**src/rtl/atm_input_frontend_if.sv**
```systemverilog
// Input-side bundle of the ATM front end: raw buttons, keypad, PIN data and the conditioned controller inputs.
// master drives the raw side and reads the conditioned side; slave is the front end itself.
interface atm_input_frontend_if #(
    parameter int PIN_DIGITS = 4,
    parameter int DIGIT_W    = 4
);
    logic                          btn_back;
    logic                          btn_enter;
    logic                          key_strobe;
    logic [DIGIT_W-1:0]            key_digit;
    logic [1:0]                    opt_sel;
    logic [PIN_DIGITS*DIGIT_W-1:0] stored_pin;
    logic                          pin_clear;
    logic                          B;
    logic                          E;
    logic                          V;
    logic                          O2;
    logic                          O1;
    logic [2:0]                    digit_count;
    logic                          locked;

    modport master (
        output btn_back, btn_enter, key_strobe, key_digit, opt_sel, stored_pin, pin_clear,
        input  B, E, V, O2, O1, digit_count, locked
    );

    modport slave (
        input  btn_back, btn_enter, key_strobe, key_digit, opt_sel, stored_pin, pin_clear,
        output B, E, V, O2, O1, digit_count, locked
    );
endinterface

```
**src/rtl/atm_input_frontend.sv**
```systemverilog
// ATM input front end: sync/debounce of buttons, keypad and options, PIN collect/check, B/E/V/O2/O1 outputs.
// Latency: raw press to B/E pulse DEBOUNCE_CYCLES+3 clk, V two clk after E; no backpressure, inputs are free-running.
module atm_input_frontend #(
    parameter int DEBOUNCE_CYCLES = 4,
    parameter int PIN_DIGITS      = 4,
    parameter int DIGIT_W         = 4,
    parameter int MAX_TRIES       = 3
) (
    input  logic                 clk,
    input  logic                 rst_n,
    atm_input_frontend_if.slave  bus
);

    localparam int NB = 5;
    localparam int CW = $clog2(DEBOUNCE_CYCLES + 1);
    localparam int PW = PIN_DIGITS * DIGIT_W;
    localparam int TW = $clog2(MAX_TRIES + 1);

    // Bit map of the conditioned vector: 4 back, 3 enter, 2 strobe, 1:0 options.
    localparam int I_BACK   = 4;
    localparam int I_ENTER  = 3;
    localparam int I_STROBE = 2;

    typedef enum logic [1:0] {
        COLLECT = 2'd0,
        CHECK   = 2'd1,
        PASS    = 2'd2,
        LOCK    = 2'd3
    } state_t;

    logic [NB-1:0]      raw;
    logic [NB-1:0]      sync1;
    logic [NB-1:0]      sync2;
    logic [NB-1:0]      deb;
    logic [CW-1:0]      cnt [NB];
    logic [2:0]         deb_d;
    logic [DIGIT_W-1:0] dig1;
    logic [DIGIT_W-1:0] dig2;

    logic ev_back;
    logic ev_enter;
    logic ev_strobe;

    state_t        state;
    state_t        state_nxt;
    logic [PW-1:0] pin_buf;
    logic [2:0]    count;
    logic [TW-1:0] tries;
    logic [TW-1:0] tries_inc;
    logic          pin_match;
    logic          clr_req;

    logic do_clear;
    logic do_shift;
    logic do_fail;
    logic v_nxt;
    logic locked_nxt;

    logic       back_pulse;
    logic       enter_pulse;
    logic       v_lvl;
    logic       locked_lvl;
    logic [1:0] opt_lat;

    assign raw = {bus.btn_back, bus.btn_enter, bus.key_strobe, bus.opt_sel};

    always_ff @(posedge clk or negedge rst_n) begin
        if (!rst_n) begin
            sync1 <= '0;
            sync2 <= '0;
            dig1  <= '0;
            dig2  <= '0;
        end else begin
            sync1 <= raw;
            sync2 <= sync1;
            dig1  <= bus.key_digit;
            dig2  <= dig1;
        end
    end

    // A level is accepted only after DEBOUNCE_CYCLES unbroken mismatching samples.
    always_ff @(posedge clk or negedge rst_n) begin
        if (!rst_n) begin
            for (int i = 0; i < NB; i++) cnt[i] <= '0;
            deb <= '0;
        end else begin
            for (int i = 0; i < NB; i++) begin
                if (sync2[i] == deb[i]) begin
                    cnt[i] <= '0;
                end else if (cnt[i] == CW'(DEBOUNCE_CYCLES - 1)) begin
                    deb[i] <= sync2[i];
                    cnt[i] <= '0;
                end else begin
                    cnt[i] <= cnt[i] + 1'b1;
                end
            end
        end
    end

    always_ff @(posedge clk or negedge rst_n) begin
        if (!rst_n) begin
            deb_d     <= '0;
            ev_back   <= 1'b0;
            ev_enter  <= 1'b0;
            ev_strobe <= 1'b0;
        end else begin
            deb_d     <= deb[I_BACK:I_STROBE];
            ev_back   <= deb[I_BACK]   & ~deb_d[2];
            ev_enter  <= deb[I_ENTER]  & ~deb_d[1];
            ev_strobe <= deb[I_STROBE] & ~deb_d[0];
        end
    end

    // Back and pin_clear share one internal clear path; back also wins over enter.
    assign clr_req   = ev_back | bus.pin_clear;
    assign pin_match = (count == 3'(PIN_DIGITS)) && (pin_buf == bus.stored_pin);
    assign tries_inc = (tries == TW'(MAX_TRIES)) ? tries : tries + 1'b1;

    always_ff @(posedge clk or negedge rst_n) begin
        if (!rst_n) state <= COLLECT;
        else        state <= state_nxt;
    end

    always_comb begin
        state_nxt = state;
        case (state)
            COLLECT: begin
                if (clr_req)       state_nxt = COLLECT;
                else if (ev_enter) state_nxt = CHECK;
            end
            CHECK: begin
                if (pin_match)                         state_nxt = PASS;
                else if (tries_inc == TW'(MAX_TRIES))  state_nxt = LOCK;
                else                                   state_nxt = COLLECT;
            end
            PASS: begin
                if (clr_req) state_nxt = COLLECT;
            end
            LOCK:    state_nxt = LOCK;
            default: state_nxt = COLLECT;
        endcase
    end

    always_comb begin
        do_clear   = 1'b0;
        do_shift   = 1'b0;
        do_fail    = 1'b0;
        v_nxt      = 1'b0;
        locked_nxt = 1'b0;
        case (state)
            COLLECT: begin
                do_clear = clr_req;
                // A digit arriving with enter is dropped: the check sees the buffer as it was.
                do_shift = !clr_req && !ev_enter && ev_strobe && (count < 3'(PIN_DIGITS));
            end
            CHECK: begin
                do_fail = !pin_match;
            end
            PASS: begin
                do_clear = clr_req;
                v_nxt    = !clr_req;
            end
            LOCK: begin
                locked_nxt = 1'b1;
            end
            default: ;
        endcase
    end

    always_ff @(posedge clk or negedge rst_n) begin
        if (!rst_n) begin
            pin_buf <= '0;
            count   <= '0;
            tries   <= '0;
        end else begin
            if (do_clear || do_fail) begin
                pin_buf <= '0;
                count   <= '0;
            end else if (do_shift) begin
                pin_buf <= {pin_buf[PW-DIGIT_W-1:0], dig2};
                count   <= count + 3'd1;
            end
            if (do_fail) tries <= tries_inc;
        end
    end

    always_ff @(posedge clk or negedge rst_n) begin
        if (!rst_n) begin
            back_pulse  <= 1'b0;
            enter_pulse <= 1'b0;
            v_lvl       <= 1'b0;
            locked_lvl  <= 1'b0;
            opt_lat     <= '0;
        end else begin
            back_pulse  <= ev_back;
            enter_pulse <= ev_enter & ~ev_back;
            v_lvl       <= v_nxt;
            locked_lvl  <= locked_nxt;
            if (ev_enter && !ev_back) opt_lat <= deb[1:0];
        end
    end

    assign bus.B           = back_pulse;
    assign bus.E           = enter_pulse;
    assign bus.V           = v_lvl;
    assign bus.O2          = opt_lat[1];
    assign bus.O1          = opt_lat[0];
    assign bus.digit_count = count;
    assign bus.locked      = locked_lvl;

endmodule

```
**src/flat_wrapper.sv**
```systemverilog
// flat-port wrapper written by rule: the top's interface ports become plain ports
module atm_input_frontend_flat 
#(
    parameter int DEBOUNCE_CYCLES = 4,
    parameter int PIN_DIGITS      = 4,
    parameter int DIGIT_W         = 4,
    parameter int MAX_TRIES       = 3
)
  (clk, rst_n, bus_btn_back, bus_btn_enter, bus_key_strobe, bus_key_digit, bus_opt_sel, bus_stored_pin, bus_pin_clear, bus_B, bus_E, bus_V, bus_O2, bus_O1, bus_digit_count, bus_locked);
  atm_input_frontend_if #(.PIN_DIGITS(PIN_DIGITS), .DIGIT_W(DIGIT_W)) bus_i ();
  input  logic clk;
  input  logic rst_n;
  input wire logic [$bits(bus_i.btn_back)-1:0] bus_btn_back;
  input wire logic [$bits(bus_i.btn_enter)-1:0] bus_btn_enter;
  input wire logic [$bits(bus_i.key_strobe)-1:0] bus_key_strobe;
  input wire logic [$bits(bus_i.key_digit)-1:0] bus_key_digit;
  input wire logic [$bits(bus_i.opt_sel)-1:0] bus_opt_sel;
  input wire logic [$bits(bus_i.stored_pin)-1:0] bus_stored_pin;
  input wire logic [$bits(bus_i.pin_clear)-1:0] bus_pin_clear;
  output wire logic [$bits(bus_i.B)-1:0] bus_B;
  output wire logic [$bits(bus_i.E)-1:0] bus_E;
  output wire logic [$bits(bus_i.V)-1:0] bus_V;
  output wire logic [$bits(bus_i.O2)-1:0] bus_O2;
  output wire logic [$bits(bus_i.O1)-1:0] bus_O1;
  output wire logic [$bits(bus_i.digit_count)-1:0] bus_digit_count;
  output wire logic [$bits(bus_i.locked)-1:0] bus_locked;
  assign bus_i.btn_back = bus_btn_back;
  assign bus_i.btn_enter = bus_btn_enter;
  assign bus_i.key_strobe = bus_key_strobe;
  assign bus_i.key_digit = bus_key_digit;
  assign bus_i.opt_sel = bus_opt_sel;
  assign bus_i.stored_pin = bus_stored_pin;
  assign bus_i.pin_clear = bus_pin_clear;
  assign bus_B = bus_i.B;
  assign bus_E = bus_i.E;
  assign bus_V = bus_i.V;
  assign bus_O2 = bus_i.O2;
  assign bus_O1 = bus_i.O1;
  assign bus_digit_count = bus_i.digit_count;
  assign bus_locked = bus_i.locked;
  atm_input_frontend #(.DEBOUNCE_CYCLES(DEBOUNCE_CYCLES), .PIN_DIGITS(PIN_DIGITS), .DIGIT_W(DIGIT_W), .MAX_TRIES(MAX_TRIES)) u_core (.clk(clk), .rst_n(rst_n), .bus(bus_i));
endmodule
```
**config.mk**
```make
export PLATFORM = ihp-sg13g2
export DESIGN_NAME = atm_input_frontend_flat
export DESIGN_NICKNAME = d
export VERILOG_FILES = /design/src/rtl/atm_input_frontend_if.sv /design/src/rtl/atm_input_frontend.sv /design/src/flat_wrapper.sv
export SDC_FILE = /design/constraint.sdc
export NUM_CORES = 1
export LEC_CHECK = 0
export ABC_AREA = 1
export BUFFER_PORTS_ARGS = -buffer_cell sg13g2_buf_2
export CAP_MARGIN = 20
export CORE_MARGIN = 22
export CORE_UTILIZATION = 45
export DETAILED_ROUTE_END_ITERATION = 10
export PLACE_DENSITY = 0.66
export SYNTH_ARGS = -nofsm -noshare
export SYNTH_HDL_FRONTEND = slang
export SYNTH_SLANG_ARGS = --single-unit
```
**constraint.sdc**
```tcl
create_clock -name clk -period 1.9 [get_ports clk]
set_input_delay 0 -clock clk [delete_from_list [all_inputs] [get_ports clk]]
set_output_delay 0 -clock clk [all_outputs]
set_load 0.005 [all_outputs]
```
**ihp-sg13g2_excerpts/config.mk**
```make
# Excerpt of ihp-sg13g2/config.mk
# A value set with ?= is a default, which the design's own settings replace.
export DONT_USE_CELLS += \
sg13g2_lgcp_1 \
sg13g2_sighold \
sg13g2_slgcp_1 \
sg13g2_dfrbp_2
export IO_PLACER_V ?= Metal2
export IO_PLACER_H ?= Metal3
export MIN_ROUTING_LAYER    ?= Metal2
export MAX_ROUTING_LAYER    ?= Metal5
```
**ihp-sg13g2_excerpts/tech.lef**
```lef
# Excerpt of ihp-sg13g2/lef/sg13g2_tech.lef
LAYER Metal2
  TYPE ROUTING ;
  DIRECTION VERTICAL ;
  PITCH 0.48 ;
  WIDTH 0.20 ;
END Metal2
LAYER Metal3
  TYPE ROUTING ;
  DIRECTION HORIZONTAL ;
  PITCH 0.42 ;
  WIDTH 0.20 ;
END Metal3
LAYER Metal4
  TYPE ROUTING ;
  DIRECTION VERTICAL ;
  PITCH 0.48 ;
  WIDTH 0.20 ;
END Metal4
LAYER Metal5
  TYPE ROUTING ;
  DIRECTION HORIZONTAL ;
  PITCH 0.42 ;
  WIDTH 0.20 ;
END Metal5
# Excerpt of ihp-sg13g2/lef/sg13g2_stdcell.lef
SITE CoreSite
  CLASS CORE ;
  SIZE 0.48 BY 3.78 ;
END CoreSite
```
**ihp-sg13g2_excerpts/setRC.tcl**
```tcl
# Excerpt of ihp-sg13g2/setRC.tcl
# Resistance in kohm and capacitance in pF, per um of wire. Final timing uses extracted values instead.
set_layer_rc -layer Metal2 -resistance 2.53519E-03 -capacitance 1.69121E-04
set_layer_rc -layer Metal3 -resistance 1.54329E-03 -capacitance 1.82832E-04
set_layer_rc -layer Metal4 -resistance 6.31424E-04 -capacitance 1.66454E-04
set_layer_rc -layer Metal5 -resistance 6.84051E-04 -capacitance 8.57431E-05
set_wire_rc -signal -resistance 2.07259E-03 -capacitance 1.73072E-04
set_wire_rc -clock -resistance 2.48603E-03 -capacitance 1.44812E-04
```
**ihp-sg13g2_excerpts/cells.lib**
```liberty
/* Parts of the Liberty data used for synthesis and timing (excerpt, values as in the source). It
   holds, for a selection of cell families, the type with the most instances after synthesis of run
   1. Some cells of the worst setup path after synthesis of run 1 are included. Delay tables are
   given for some arcs of that path, cut to the rows and columns near its slews and loads. Other
   cells, attributes and tables are omitted. */
/* ihp-sg13g2/lib/sg13g2_stdcell_typ_1p20V_25C.lib */
library (sg13g2_stdcell_typ_1p20V_25C) {
  delay_model : table_lookup;
  capacitive_load_unit (1,pf);
  leakage_power_unit : "1pW";
  time_unit : "1ns";
  voltage_unit : "1V";
  input_threshold_pct_fall : 50;
  input_threshold_pct_rise : 50;
  nom_temperature : 25;
  nom_voltage : 1.2;
  output_threshold_pct_fall : 50;
  output_threshold_pct_rise : 50;
  slew_lower_threshold_pct_fall : 20;
  slew_lower_threshold_pct_rise : 20;
  slew_upper_threshold_pct_fall : 80;
  slew_upper_threshold_pct_rise : 80;
  operating_conditions (sg13g2_stdcell_typ_1p20V_25C) {
    process : 1;
    temperature : 25;
    voltage : 1.2;
  }
  lu_table_template (TIMING_DELAY_7x7ds1) {
    variable_1 : input_net_transition;
    variable_2 : total_output_net_capacitance;
  }
  cell (sg13g2_a21oi_1) {
    area : 9.072;
    cell_leakage_power : 114.477;
    pin (Y) {
      direction : "output";
      function : "!((A1*A2)+B1)";
      max_capacitance : 0.3;
    }
    pin (A1) {
      direction : "input";
      capacitance : 0.00301392;
    }
    pin (A2) {
      direction : "input";
      capacitance : 0.00304949;
    }
    pin (B1) {
      direction : "input";
      capacitance : 0.00287829;
    }
  }
  cell (sg13g2_buf_8) {
    area : 23.5872;
    pin (X) {
      direction : "output";
      function : "A";
      max_capacitance : 2.4;
      timing () {
        related_pin : "A";
        timing_sense : positive_unate;
        timing_type : combinational;
        cell_fall (TIMING_DELAY_7x7ds1) {
          index_1 ("0.0186, 0.0966");
          index_2 ("0.001, 0.1872");
          values ( \
            "0.0630408, 0.128584", \
            "0.100198, 0.166951" \
          );
        }
      }
    }
    pin (A) {
      direction : "input";
      capacitance : 0.00856578;
    }
  }
  cell (sg13g2_dfrbpq_1) {
    area : 48.9888;
    cell_leakage_power : 510.516;
    pin (Q) {
      direction : "output";
      function : "IQ";
      max_capacitance : 0.3;
      timing () {
        related_pin : "CLK";
        timing_sense : non_unate;
        timing_type : rising_edge;
        cell_fall (TIMING_DELAY_7x7ds1) {
          index_1 ("0.0186, 0.0966, 0.174");
          index_2 ("0.001, 0.0234");
          values ( \
            "0.154285, 0.209118", \
            "0.191894, 0.246853", \
            "0.217177, 0.272107" \
          );
        }
      }
    }
    pin (CLK) {
      direction : "input";
      capacitance : 0.00276968;
    }
    pin (D) {
      direction : "input";
      capacitance : 0.00141962;
    }
    pin (RESET_B) {
      direction : "input";
      capacitance : 0.00508666;
    }
    ff (IQ,IQN) {
      clear : "RESET_B'";
      clocked_on : "CLK";
      next_state : "D";
    }
  }
  cell (sg13g2_inv_1) {
    area : 5.4432;
    cell_leakage_power : 63.0032;
    pin (Y) {
      direction : "output";
      function : "!(A)";
      max_capacitance : 0.3;
    }
    pin (A) {
      direction : "input";
      capacitance : 0.00286745;
    }
  }
  cell (sg13g2_inv_4) {
    area : 10.8864;
    pin (Y) {
      direction : "output";
      function : "!(A)";
      max_capacitance : 1.2;
      timing () {
        related_pin : "A";
        timing_sense : negative_unate;
        timing_type : combinational;
        cell_fall (TIMING_DELAY_7x7ds1) {
          index_1 ("0.0186, 0.0966");
          index_2 ("0.001, 0.0936");
          values ( \
            "0.0162646, 0.0721143", \
            "0.0319803, 0.117677" \
          );
        }
      }
    }
    pin (A) {
      direction : "input";
      capacitance : 0.0112211;
    }
  }
  cell (sg13g2_nand2_1) {
    area : 7.2576;
    cell_leakage_power : 81.2456;
    pin (Y) {
      direction : "output";
      function : "!(A*B)";
      max_capacitance : 0.3;
      timing () {
        related_pin : "B";
        timing_sense : negative_unate;
        timing_type : combinational;
        cell_fall (TIMING_DELAY_7x7ds1) {
          index_1 ("0.0186, 0.0966, 0.174");
          index_2 ("0.001, 0.0234");
          values ( \
            "0.0350609, 0.128175", \
            "0.0596944, 0.16506", \
            "0.0739712, 0.196359" \
          );
        }
      }
    }
    pin (A) {
      direction : "input";
      capacitance : 0.00288593;
    }
    pin (B) {
      direction : "input";
      capacitance : 0.00297812;
    }
  }
  cell (sg13g2_nand2_2) {
    area : 10.8864;
    pin (Y) {
      direction : "output";
      function : "!(A*B)";
      max_capacitance : 0.6;
      timing () {
        related_pin : "A";
        timing_sense : negative_unate;
        timing_type : combinational;
        cell_rise (TIMING_DELAY_7x7ds1) {
          index_1 ("0.0186, 0.0966, 0.174, 0.3294");
          index_2 ("0.001, 0.0468");
          values ( \
            "0.0204448, 0.0866931", \
            "0.0389719, 0.129352", \
            "0.0479238, 0.162963", \
            "0.0586559, 0.215349" \
          );
        }
      }
    }
    pin (A) {
      direction : "input";
      capacitance : 0.00559162;
    }
    pin (B) {
      direction : "input";
      capacitance : 0.00571313;
    }
  }
  cell (sg13g2_nor2_1) {
    area : 7.2576;
    cell_leakage_power : 82.9235;
    pin (Y) {
      direction : "output";
      function : "!(A+B)";
      max_capacitance : 0.3;
    }
    pin (A) {
      direction : "input";
      capacitance : 0.00304068;
    }
    pin (B) {
      direction : "input";
      capacitance : 0.00291906;
    }
  }
  cell (sg13g2_nor3_2) {
    area : 16.3296;
    pin (Y) {
      direction : "output";
      function : "!(A+B+C)";
      max_capacitance : 0.6;
      timing () {
        related_pin : "C";
        timing_sense : negative_unate;
        timing_type : combinational;
        cell_rise (TIMING_DELAY_7x7ds1) {
          index_1 ("0.0186, 0.0966");
          index_2 ("0.001, 0.0468");
          values ( \
            "0.0462979, 0.253526", \
            "0.0695274, 0.282839" \
          );
        }
      }
    }
    pin (A) {
      direction : "input";
      capacitance : 0.00575969;
    }
    pin (B) {
      direction : "input";
      capacitance : 0.0057518;
    }
    pin (C) {
      direction : "input";
      capacitance : 0.00557185;
    }
  }
}
```
== After elaboration in Yosys (flattened, before gate mapping) ==
Cells that the tools add are included.
Storage, ports and cells
  logic and storage cells: 113
  register bits after elaboration: 73
  output and inout port bits: 9
Cells by class
  muxes and demuxes: 26
  equal/unequal tests: 19
  add/sub/neg operators: 7
  reductions and logical operators: 19
  magnitude comparators: 1
  bitwise gates (word level): 14
Operator list (number)
  two-way mux 3 bit: 12
  two-way mux 16 bit: 2
  adder 3 x 1 -> 3 bit, second input constant: 6
  == test 16 bit: 1
  == test 3 x 2 -> 1 bit, second input constant: 5
  two-way mux 2 bit: 6
  AND reduction 2 bit: 6
  NOT 1 bit: 9
  == test 2 bit, second input constant: 4
  one-hot mux 2 bit (4 select lines): 1
  == test 1 bit: 5
  logical AND 1 bit: 5
  two-way mux 1 bit: 5
  bitwise AND 1 bit: 4
  logical NOT 1 bit: 4
  == test 3 bit, second input constant: 1
  < comparator 3 bit, second input constant: 1
  != test 3 x 1 -> 1 bit, second input constant: 1
  adder 2 x 1 -> 2 bit, second input constant: 1
  == test 2 x 1 -> 1 bit, second input constant: 1
  logical NOT 2 bit: 1
  != test 2 x 1 -> 1 bit, second input constant: 1
  nonzero test 2 bit: 1
  OR reduction 2 bit: 1
  other kinds (2): 2

== Longest topological paths before layout ==
Gate-level depths: netlist of run 1.
  depth after elaboration: 8
  depth in mapped cells: 11
  mapped depth without buffers: 10

== Least setup slack after synthesis of run 1 ==
Ideal clock, no wire load.
  kind: register to register
  start point: register u_core.count[1], in the netlist u_core.bus.digit_count[1]
  end point: register u_core.pin_buf[8]
  path slack: 891 ps
  required time: 1774 ps
  stages on the path, launching flop included: 11
  arrival time: 883 ps
  clock period less this slack: 1009 ps
  path buffers: 1
  setup time: 126 ps
  path through: dfrbpq_1 > nor2_2 > nand2_1 > nor2_1 > nand2_1 > nor2b_1 > nand3_1 > nand2_2 > inv_4 > buf_8 > nor3_2
Between the ends
  word-level cells in the longest chain between the ends: 6
  elaborated cells on any way between the ends: 10
  classes of those cells: order compare: 1; eq/ne: 1; mux: 3; reduce/logical: 5
RTL lines
  start: declaration: RTL line atm_input_frontend.sv:47  | logic [2:0] count;
  start signal: assignment: RTL line atm_input_frontend.sv:181  | count <= count + 3'd1;
  parallel branches: the longest is 6 deep, another holds < comparator 3 bit
  end signal: assignment: RTL line atm_input_frontend.sv:180  | pin_buf <= {pin_buf[PW-DIGIT_W-1:0], dig2};
  end: declaration: RTL line atm_input_frontend.sv:46  | logic [PW-1:0] pin_buf;
Parallel ways; which one is timed is not known.
A chain may end at the register's enable or synchronous reset.

== Worst setup path after layout of run 1 ==
  start point: register u_core.state[0]
  end point: register u_core.pin_buf[10]
Between the ends
  word-level cells in the longest chain between the ends: 5
  elaborated cells on any way between the ends: 10
  classes of those cells: eq/ne: 2; mux: 4; reduce/logical: 4
RTL lines
  start: declaration: RTL line atm_input_frontend.sv:44  | state_t state;
  start signal: assignment: RTL line atm_input_frontend.sv:121  | else state <= state_nxt;
  == test 2 bit / logical NOT 2 bit (equally long branches): RTL line atm_input_frontend.sv:150  | case (state)
  OR reduction 2 bit (no source line)
  two-way mux 1 bit: RTL line atm_input_frontend.sv:150
  logical OR 1 bit: RTL line atm_input_frontend.sv:176  | if (do_clear || do_fail) begin
  two-way mux 16 bit / nonzero test 2 bit (equally long branches)
Parallel ways exist; a longest one is shown, timed or not.

== Use of the excerpt's cells after synthesis of run 1 ==
Instances and area
  dfrbpq_1: number 73, total area 3576.2 sq um
  nor2_1: number 43, total area 312.1 sq um
  inv_1: number 37, total area 201.4 sq um
  nand2_1: number 30, total area 217.7 sq um
  a21oi_1: number 23, total area 208.7 sq um
  nor3_2: number 11, total area 179.6 sq um
  buf_8: number 4, total area 94.3 sq um
  inv_4: number 2, total area 21.8 sq um
  nand2_2: number 2, total area 21.8 sq um
  types not in the excerpt (12): number 62, total area 703.9 sq um
  total: number 287, total area 5537.4 sq um

== Cell delays on the worst setup path before layout of run 1 ==
Ideal clock, no wire load.
Launch
  kind: register to register
  launch clock arrival: 0.0000 ns
Arc by arc
  dfrbpq_1: pins CLK->Q, transitions rise->fall, slew at the input 0.0000 ns, load 0.0167 pF, cell delay 0.1838 ns, output arrival 0.1838 ns
  nor2_2: pins A->Y, transitions fall->rise, slew at the input 0.0596 ns, load 0.0061 pF, cell delay 0.0676 ns, output arrival 0.2515 ns
  nand2_1: pins B->Y, transitions rise->fall, slew at the input 0.0514 ns, load 0.0031 pF, cell delay 0.0545 ns, output arrival 0.3060 ns
  nor2_1: pins A->Y, transitions fall->rise, slew at the input 0.0334 ns, load 0.0031 pF, cell delay 0.0588 ns, output arrival 0.3648 ns
  nand2_1: pins B->Y, transitions rise->fall, slew at the input 0.0486 ns, load 0.0028 pF, cell delay 0.0526 ns, output arrival 0.4174 ns
  nor2b_1: pins A->Y, transitions fall->rise, slew at the input 0.0340 ns, load 0.0031 pF, cell delay 0.0526 ns, output arrival 0.4700 ns
  nand3_1: pins B->Y, transitions rise->fall, slew at the input 0.0477 ns, load 0.0112 pF, cell delay 0.1260 ns, output arrival 0.5960 ns
  nand2_2: pins A->Y, transitions fall->rise, slew at the input 0.1177 ns, load 0.0213 pF, cell delay 0.0845 ns, output arrival 0.6805 ns
  inv_4: pins A->Y, transitions rise->fall, slew at the input 0.0696 ns, load 0.0368 pF, cell delay 0.0556 ns, output arrival 0.7361 ns
  buf_8: pins A->X, transitions fall->fall, slew at the input 0.0422 ns, load 0.0540 pF, cell delay 0.0930 ns, output arrival 0.8292 ns
  nor3_2: pins C->Y, transitions fall->rise, slew at the input 0.0362 ns, load 0.0014 pF, cell delay 0.0534 ns, output arrival 0.8826 ns
End of the path
  arrival time: 0.8826 ns
  required time: 1.7740 ns
  path slack: 0.8914 ns

==> results of run 1 <==
synthesized netlist by cell type:
cell type and instances:
buf_2 1, nand2_2 2, nand3_1 4, nor2_2 3
inv_4 2, and3_1 4, inv_1 37, nor3_1 15
buf_8 4, o21ai_1 2, nand2b_1 4, nand2_1 30
mux2_1 5, xnor2_1 4, xor2_1 9, a22oi_1 3
nor2_1 43, nor3_2 11, a21oi_1 23, nor2b_1 8
dfrbpq_1 73
cells in the final DEF, fill, tap and decap left out, drive strengths merged:
master	count
nor2b	8
nor3	26
inv	46
a21oi	23
xnor2	4
mux2	5
o21ai	2
buf	71
nor2	46
nand2	32
dlygate4sd3	11
xor2	9
nand2b	4
dfrbpq	73
a22oi	3
nand3	4
and3	4
metrics by stage:
stage / cell area (um^2) / setup WS [ns] / util [%]
finish: 6501 / 0.5002 / 53.72
global route: 6501 / 0.3414 / 53.72
CTS: 6501 / 0.5123 / 53.72
detailed placement: 5891 / 0.5304 / 48.68
global placement: 5891 / 0.5829 / 48.68
floorplan: 5538 / 0.8914 / -
layer usage:
layer | GRT usage (%) | vias to the layer above | routed length (um)
Metal1 | - | 1132 | -
Metal2 | 13.37 | 839 | 4785
Metal3 | 6.925 | 18 | 3108
Metal4 | 0 | 0 | 79
Metal5 | 0 | - | 0
sequential cells by signal, summed over array words and instances, names as in the netlist, 2 cells and up:
register	flops
u_core.sync2	5
u_core.bus.digit_count	3
u_core.pin_buf	16
u_core.deb	5
u_core.dig1	4
u_core.dig2	4
u_core.state	2
u_core.tries	2
u_core.opt_lat	2
u_core.cnt	15
u_core.sync1	5
u_core.deb_d	3
final timing paths:
path | cells after the start | to | slack, ns
setup / recovery | 9 | u_core.pin_buf[10]$_DFFE_PN0P_ | 0.50
hold / removal | 2 | u_core.dig1[1]$_DFF_PN0_ | 0.13
setup reg to reg | 9 | u_core.pin_buf[10]$_DFFE_PN0P_ | 0.50
hold reg to reg | 0 | u_core.sync2[4]$_DFF_PN0_ | 0.19
max in group asynchronous | 4 | u_core.ev_strobe$_DFF_PN0_ | 1.15
min in group asynchronous | 2 | u_core.cnt[7]$_DFF_PN0_ | 0.22
final cells by class:
cell class              instances  area (um^2)  share of cell area (%)
flip-flops and latches         73         3576                   55.01
multi-input cells             170         1635                   25.15
repair buffers                 65        636.9                   9.796
clock buffers                  17        391.9                   6.028
inverters                      39        223.2                   3.433
clock inverters                 7        38.10                  0.5861
timing repair:
| item | CTS | global route |
|---|---|---|
| hold buffers | 11 | 0 |
| gates resized for setup | 0 | 0 |
| hold endpoints to repair | 13 | 0 |
where the power goes:
part | internal, mW | total, mW | switching (mW)
clock network | 0.645 | 1.05 | 0.408
logic | 0.242 | 0.558 | 0.316
registers | 2.49 | 2.60 | 0.107
cell families after synthesis:
group,after synthesis,share of synthesized area [%]
multiplexers,5,1.638
XOR/XNOR,13,3.408
AND/OR/NAND/NOR,124,19.79
buffers and inverters,44,5.898
AO/OA/AOI/OAI,28,4.684
flip-flops,73,64.58
critical path, cell delays in order, from the launching register on:
cell	delay (ns)
dfrbpq_1	0.20
inv_1	0.06
nand2_2	0.07
nor2_1	0.09
nand2_1	0.10
nor2_2	0.17
buf_1	0.19
buf_1	0.19
a21oi_1	0.11
nor3_2	0.09
==> metrics.txt, run 1 <==
Cell Rows 29; Yosys reg bits 73; FF-to-FF Start u_core.state[0]$_DFFE_PN0P_; failing checks fanout limit; Worst Path Arrival 1.60 ns; share of cells above drive strength 1 19.14%; postcts setup bufs 0; CTS max path bufs 2; max-fanout violation count 1; post-synth top area share 64.58%; fmax 714.4 MHz; final std cells w/o fill 371; DR WL/cell 21.49 um; syn nets 315; Post-Syn Area 5538 um^2; Fin. Hold Viols 0; synth unique cells 21; slew at the pin closest to its max-slew limit 0.2523 ns; Tap Cells 0; Ports 37; Final setup viols 0; Initial DRC Count 66; post-route minimum period 1.400 ns; hold crit path type input pin to register; GPL Wtd Cong 0.4820; Die X 154.9 um; Skew-Pair Late Insertion Delay 0.33 ns; vias in the first global route 2131; layout filler cell count 670; critical path required time 2.10 ns; pwr dens 647.6 nW/um^2; # nets final 394; vias 1989; Setup crit end kind register; Setup CP Type register to register; Total Wirelength 7973 um; relative slew slack 89.94%; antenna cell count 0; post-DP HPWL 5964 um; Area contributors post-synth dfrbpq_1 65%, nor2_1 5.6%, nand2_1 3.9%, a21oi_1 3.8%, inv_1 3.6%; placed cells 336; Worst Setup Start Kind register; Core Area 12100 um^2; first-pass GRT wire length 12790 um; hold_sp bus_key_digit[1]; total design power 4.210 mW; Final Cycle Share 73.67%; die area 24000 um^2; WHS 0.1268 ns; Port-buffer cells 36; Setup TNS 0 ns; area grow syn2layout 17.40%; sequential-to-total area share from yosys stat 64.58%; synthesized area per cell 19.29 um^2; CTS tree done; Total GRT Usage 4.873%; Die Height 154.9 um; GRT overflow 0; Pins Over Slew Limit 0; Syn Inst Count 287; Crit Path Max Fanout 8; Sink Count 73; Pleak 386.2 nW; Initial Utilization 45.76%; pin count of the biggest net entering global routing 17; area leader, netlist dfrbpq_1; yosys warns 1; final clock skew 0.004018 ns; outcome finished, violations left; clock root cell buf_4; Initial DRT Pass Iterations 4; CP Launch Point u_core.state[0]$_DFFE_PN0P_; clock-pin slew on the worst setup and hold paths 0.03 ns; Via density 5.361; CTS buffer count 17; maximum VDD drop 0.007864 V; H-tree depth 4; Routed Antenna Nets 0; RSZ-0062 raised after global routing no; DRC violations left 0; Max Cap Viol 0; initial antenna violation count 0
Note: power is estimated with default switching activity, not from simulation.
==> run 2: changes to the inputs <==
==> constraint.sdc (replaced) <==
create_clock -name clk -period 1.3 [get_ports clk]
set_input_delay 0 -clock clk [delete_from_list [all_inputs] [get_ports clk]]
set_output_delay 0 -clock clk [all_outputs]
set_load 0.005 [all_outputs]
==> run 2 against run 1 <==
Compared with the run above:
- combinational power is 72% higher
- largest power group unchanged
- the flow still finishes with violations (fanout limit)
- total power up 49%
- first-iteration DRC count grew 24%
- flip-flop and latch count unchanged
==> metrics.txt, run 2 (same netlist as run 1, synthesis figures left out) <==
outcome finished, violations left; failing checks fanout limit; WL Metal3 3227 um (+3.8%); Final Cycle Share 89.85% (+16 points); DR WL/cell 21.45 um (-0.21%); Setup CP Type register to register; Initial DRC Count 82 (+24%); Final setup viols 0 (unchanged); Top Registers u_core.pin_buf (16), u_core.cnt (15); post-DP HPWL 6023 um (+0.98%); Routed Antenna Nets 0 (unchanged); Crit Path Max Fanout 8 (unchanged); switch share 19.55% (-0.20 points); DRC violations left 0 (unchanged); Die X 154.9 um (unchanged); Seq pwr share 60.5% (-1.2 points); max reg flops 16 (unchanged); share of cells above drive strength 1 21.49% (+2.3 points); maximum VDD drop 0.008394 V (+6.7%); combinational power share 15.3% (+2.0 points); CTS max path bufs 2 (unchanged); antenna cell count 0 (unchanged); vias in the first global route 2137 (+0.28%); Core Area 12100 um^2 (unchanged); Most flops, register u_core.pin_buf; clock root cell buf_4; Total GRT Usage 4.977% (+0.10 points); Initial DRT Pass Iterations 4 (unchanged); Worst Path Arrival 1.36 ns (-0.24 ns); critical path required time 1.50 ns (-0.60 ns); Sink Count 73 (unchanged); total design power 6.288 mW (+49%); Skew-Pair Late Insertion Delay 0.33 ns (about the same); Hold Path Cell Cnt 2 (unchanged); first-pass GRT wire length 13160 um (+2.9%); Fin. Hold Viols 0 (unchanged); GPL Wtd Cong 0.4813 (-0.15%); slew at the pin closest to its max-slew limit 0.4538 ns (+0.2015 ns); Pins Over Slew Limit 0 (unchanged); Via density 5.371 (+0.19%); relative slew slack 81.90% (-8.0 points); pin count of the biggest net entering global routing 17 (unchanged); Metal2 wire length 4769 um (-0.33%); Cell Rows 29 (unchanged); final clock skew 0.002272 ns (-0.001746 ns); CTS tree done; total net switching power 1.229 mW (+48%); post-route minimum period 1.168 ns (-0.2317 ns); clock-pin slew on the worst setup and hold paths 0.03 ns (about the same); GRT overflow 0 (unchanged); Pleak 378.2 nW (-2.1%); Ports 37 (unchanged); Die Height 154.9 um (unchanged); worst-case reg-to-reg path depth 11 (+2); Total Wirelength 8085 um (+1.4%); power share of the clock group 24.2% (-0.8 points); Tap Cells 0 (unchanged); max-fanout violation count 1 (unchanged); Setup TNS 0 ns (unchanged); RSZ-0062 raised after global routing no; commonest non-fill, non-tap cell in the layout dfrbpq_1; pwr dens 940.8 nW/um^2 (+45%); hold crit path type input pin to register; routed wl Metal4 88 um (+11%); initial antenna violation count 0 (unchanged); layout filler cell count 654 (-2.4%); fmax 856.1 MHz (+20%); commonest cells after routing, fill and taps aside 73 x dfrbpq_1, 44 x inv_1, 42 x nor2_1; vias 2025 (+1.8%); area occupied by multi-input gates 1638 um^2 (+0.22%); Worst Setup Start Kind register; area grow syn2layout 20.71%; Internal Power 5.059 mW (+50%); FF+latch area 3576 um^2 (unchanged); H-tree depth 4 (unchanged); Port-buffer cells 36 (unchanged); Initial Utilization 45.76% (unchanged); die area 24000 um^2 (unchanged); # nets final 400 (+1.5%); Setup crit end kind register; Max Cap Viol 0 (unchanged); CTS buffer count 17 (unchanged)
[run 2: final timing paths]
kind | start | to | slack [ns]
hold reg to reg | u_core.sync1[4]$_DFF_PN0_ | u_core.sync2[4]$_DFF_PN0_ | 0.19
min in group asynchronous | rst_n | u_core.pin_buf[0]$_DFFE_PN0P_ | 0.25
max in group asynchronous | rst_n | u_core.pin_buf[6]$_DFFE_PN0P_ | 0.55
hold / removal | bus_opt_sel[1] | u_core.sync1[1]$_DFF_PN0_ | 0.13
setup reg to reg | u_core.pin_buf[11]$_DFFE_PN0P_ | u_core.pin_buf[0]$_DFFE_PN0P_ | 0.13
setup / recovery | u_core.pin_buf[11]$_DFFE_PN0P_ | u_core.pin_buf[0]$_DFFE_PN0P_ | 0.13
[run 2: area by class of cell]
| type | count | area share [%] |
|---|---|---|
| clock inverter | 7 | 0.5700 |
| inverter | 39 | 3.339 |
| timing repair buffer | 71 | 12.21 |
| clock buffer | 17 | 5.863 |
| sequential | 73 | 53.50 |
| multi-input combinational | 170 | 24.51 |
[run 2: what timing repair did]
| action | in CTS | in global routing |
|---|---|---|
| setup endpoints to repair | 0 | 18 |
| endpoints found under the hold margin | 13 | 0 |
| setup buffers | 0 | 4 |
| resized for setup | 0 | 2 |
| hold buffers | 11 | 0 |
[run 2: power groups by stage]
stage / combinational (mW) / sequential, mW / clock [mW]
detailed placement: 0.922 / 3.84 / 0
CTS: 0.950 / 3.81 / 1.56
finish: 0.960 / 3.80 / 1.52
floorplan: 0.590 / 3.80 / 0
global route: 1.06 / 3.84 / 1.64
global placement: 0.899 / 3.82 / 0
[run 2: critical path, cell delays in order, from the launching register on]
cell      delay [ns]
dfrbpq_1        0.21
inv_1           0.07
nand2_1         0.05
nand2_1         0.05
nor2_1          0.06
nand2_1         0.07
nor2_2          0.07
nand3_1         0.14
nand2_2         0.07
inv_4           0.05
buf_4           0.10
nor3_1          0.08
[run 2: layer usage]
layer	vias up	part of all wire [%]	global-route usage [%]
Metal1	1151	-	-
Metal2	857	59	13.56
Metal3	17	40	7.145
Metal4	0	1.1	0
Metal5	-	0	0
[run 2: per-stage QoR]
stage | utilization, % | area [um^2] | hold slack, ns | worst slack (ns) | cells
floorplan | - | 5538 | 0.03223 | 0.2914 | 287
CTS | 54.78 | 6630 | 0.1150 | 0.02170 | 373
detailed placement | 49.75 | 6020 | 0.09103 | 0.03671 | 338
global route | 55.23 | 6684 | 0.1019 | 0.005361 | 377
global placement | 49.75 | 6020 | 0.09126 | 0.06165 | 338
finish | 55.23 | 6684 | 0.1320 | 0.1319 | 377
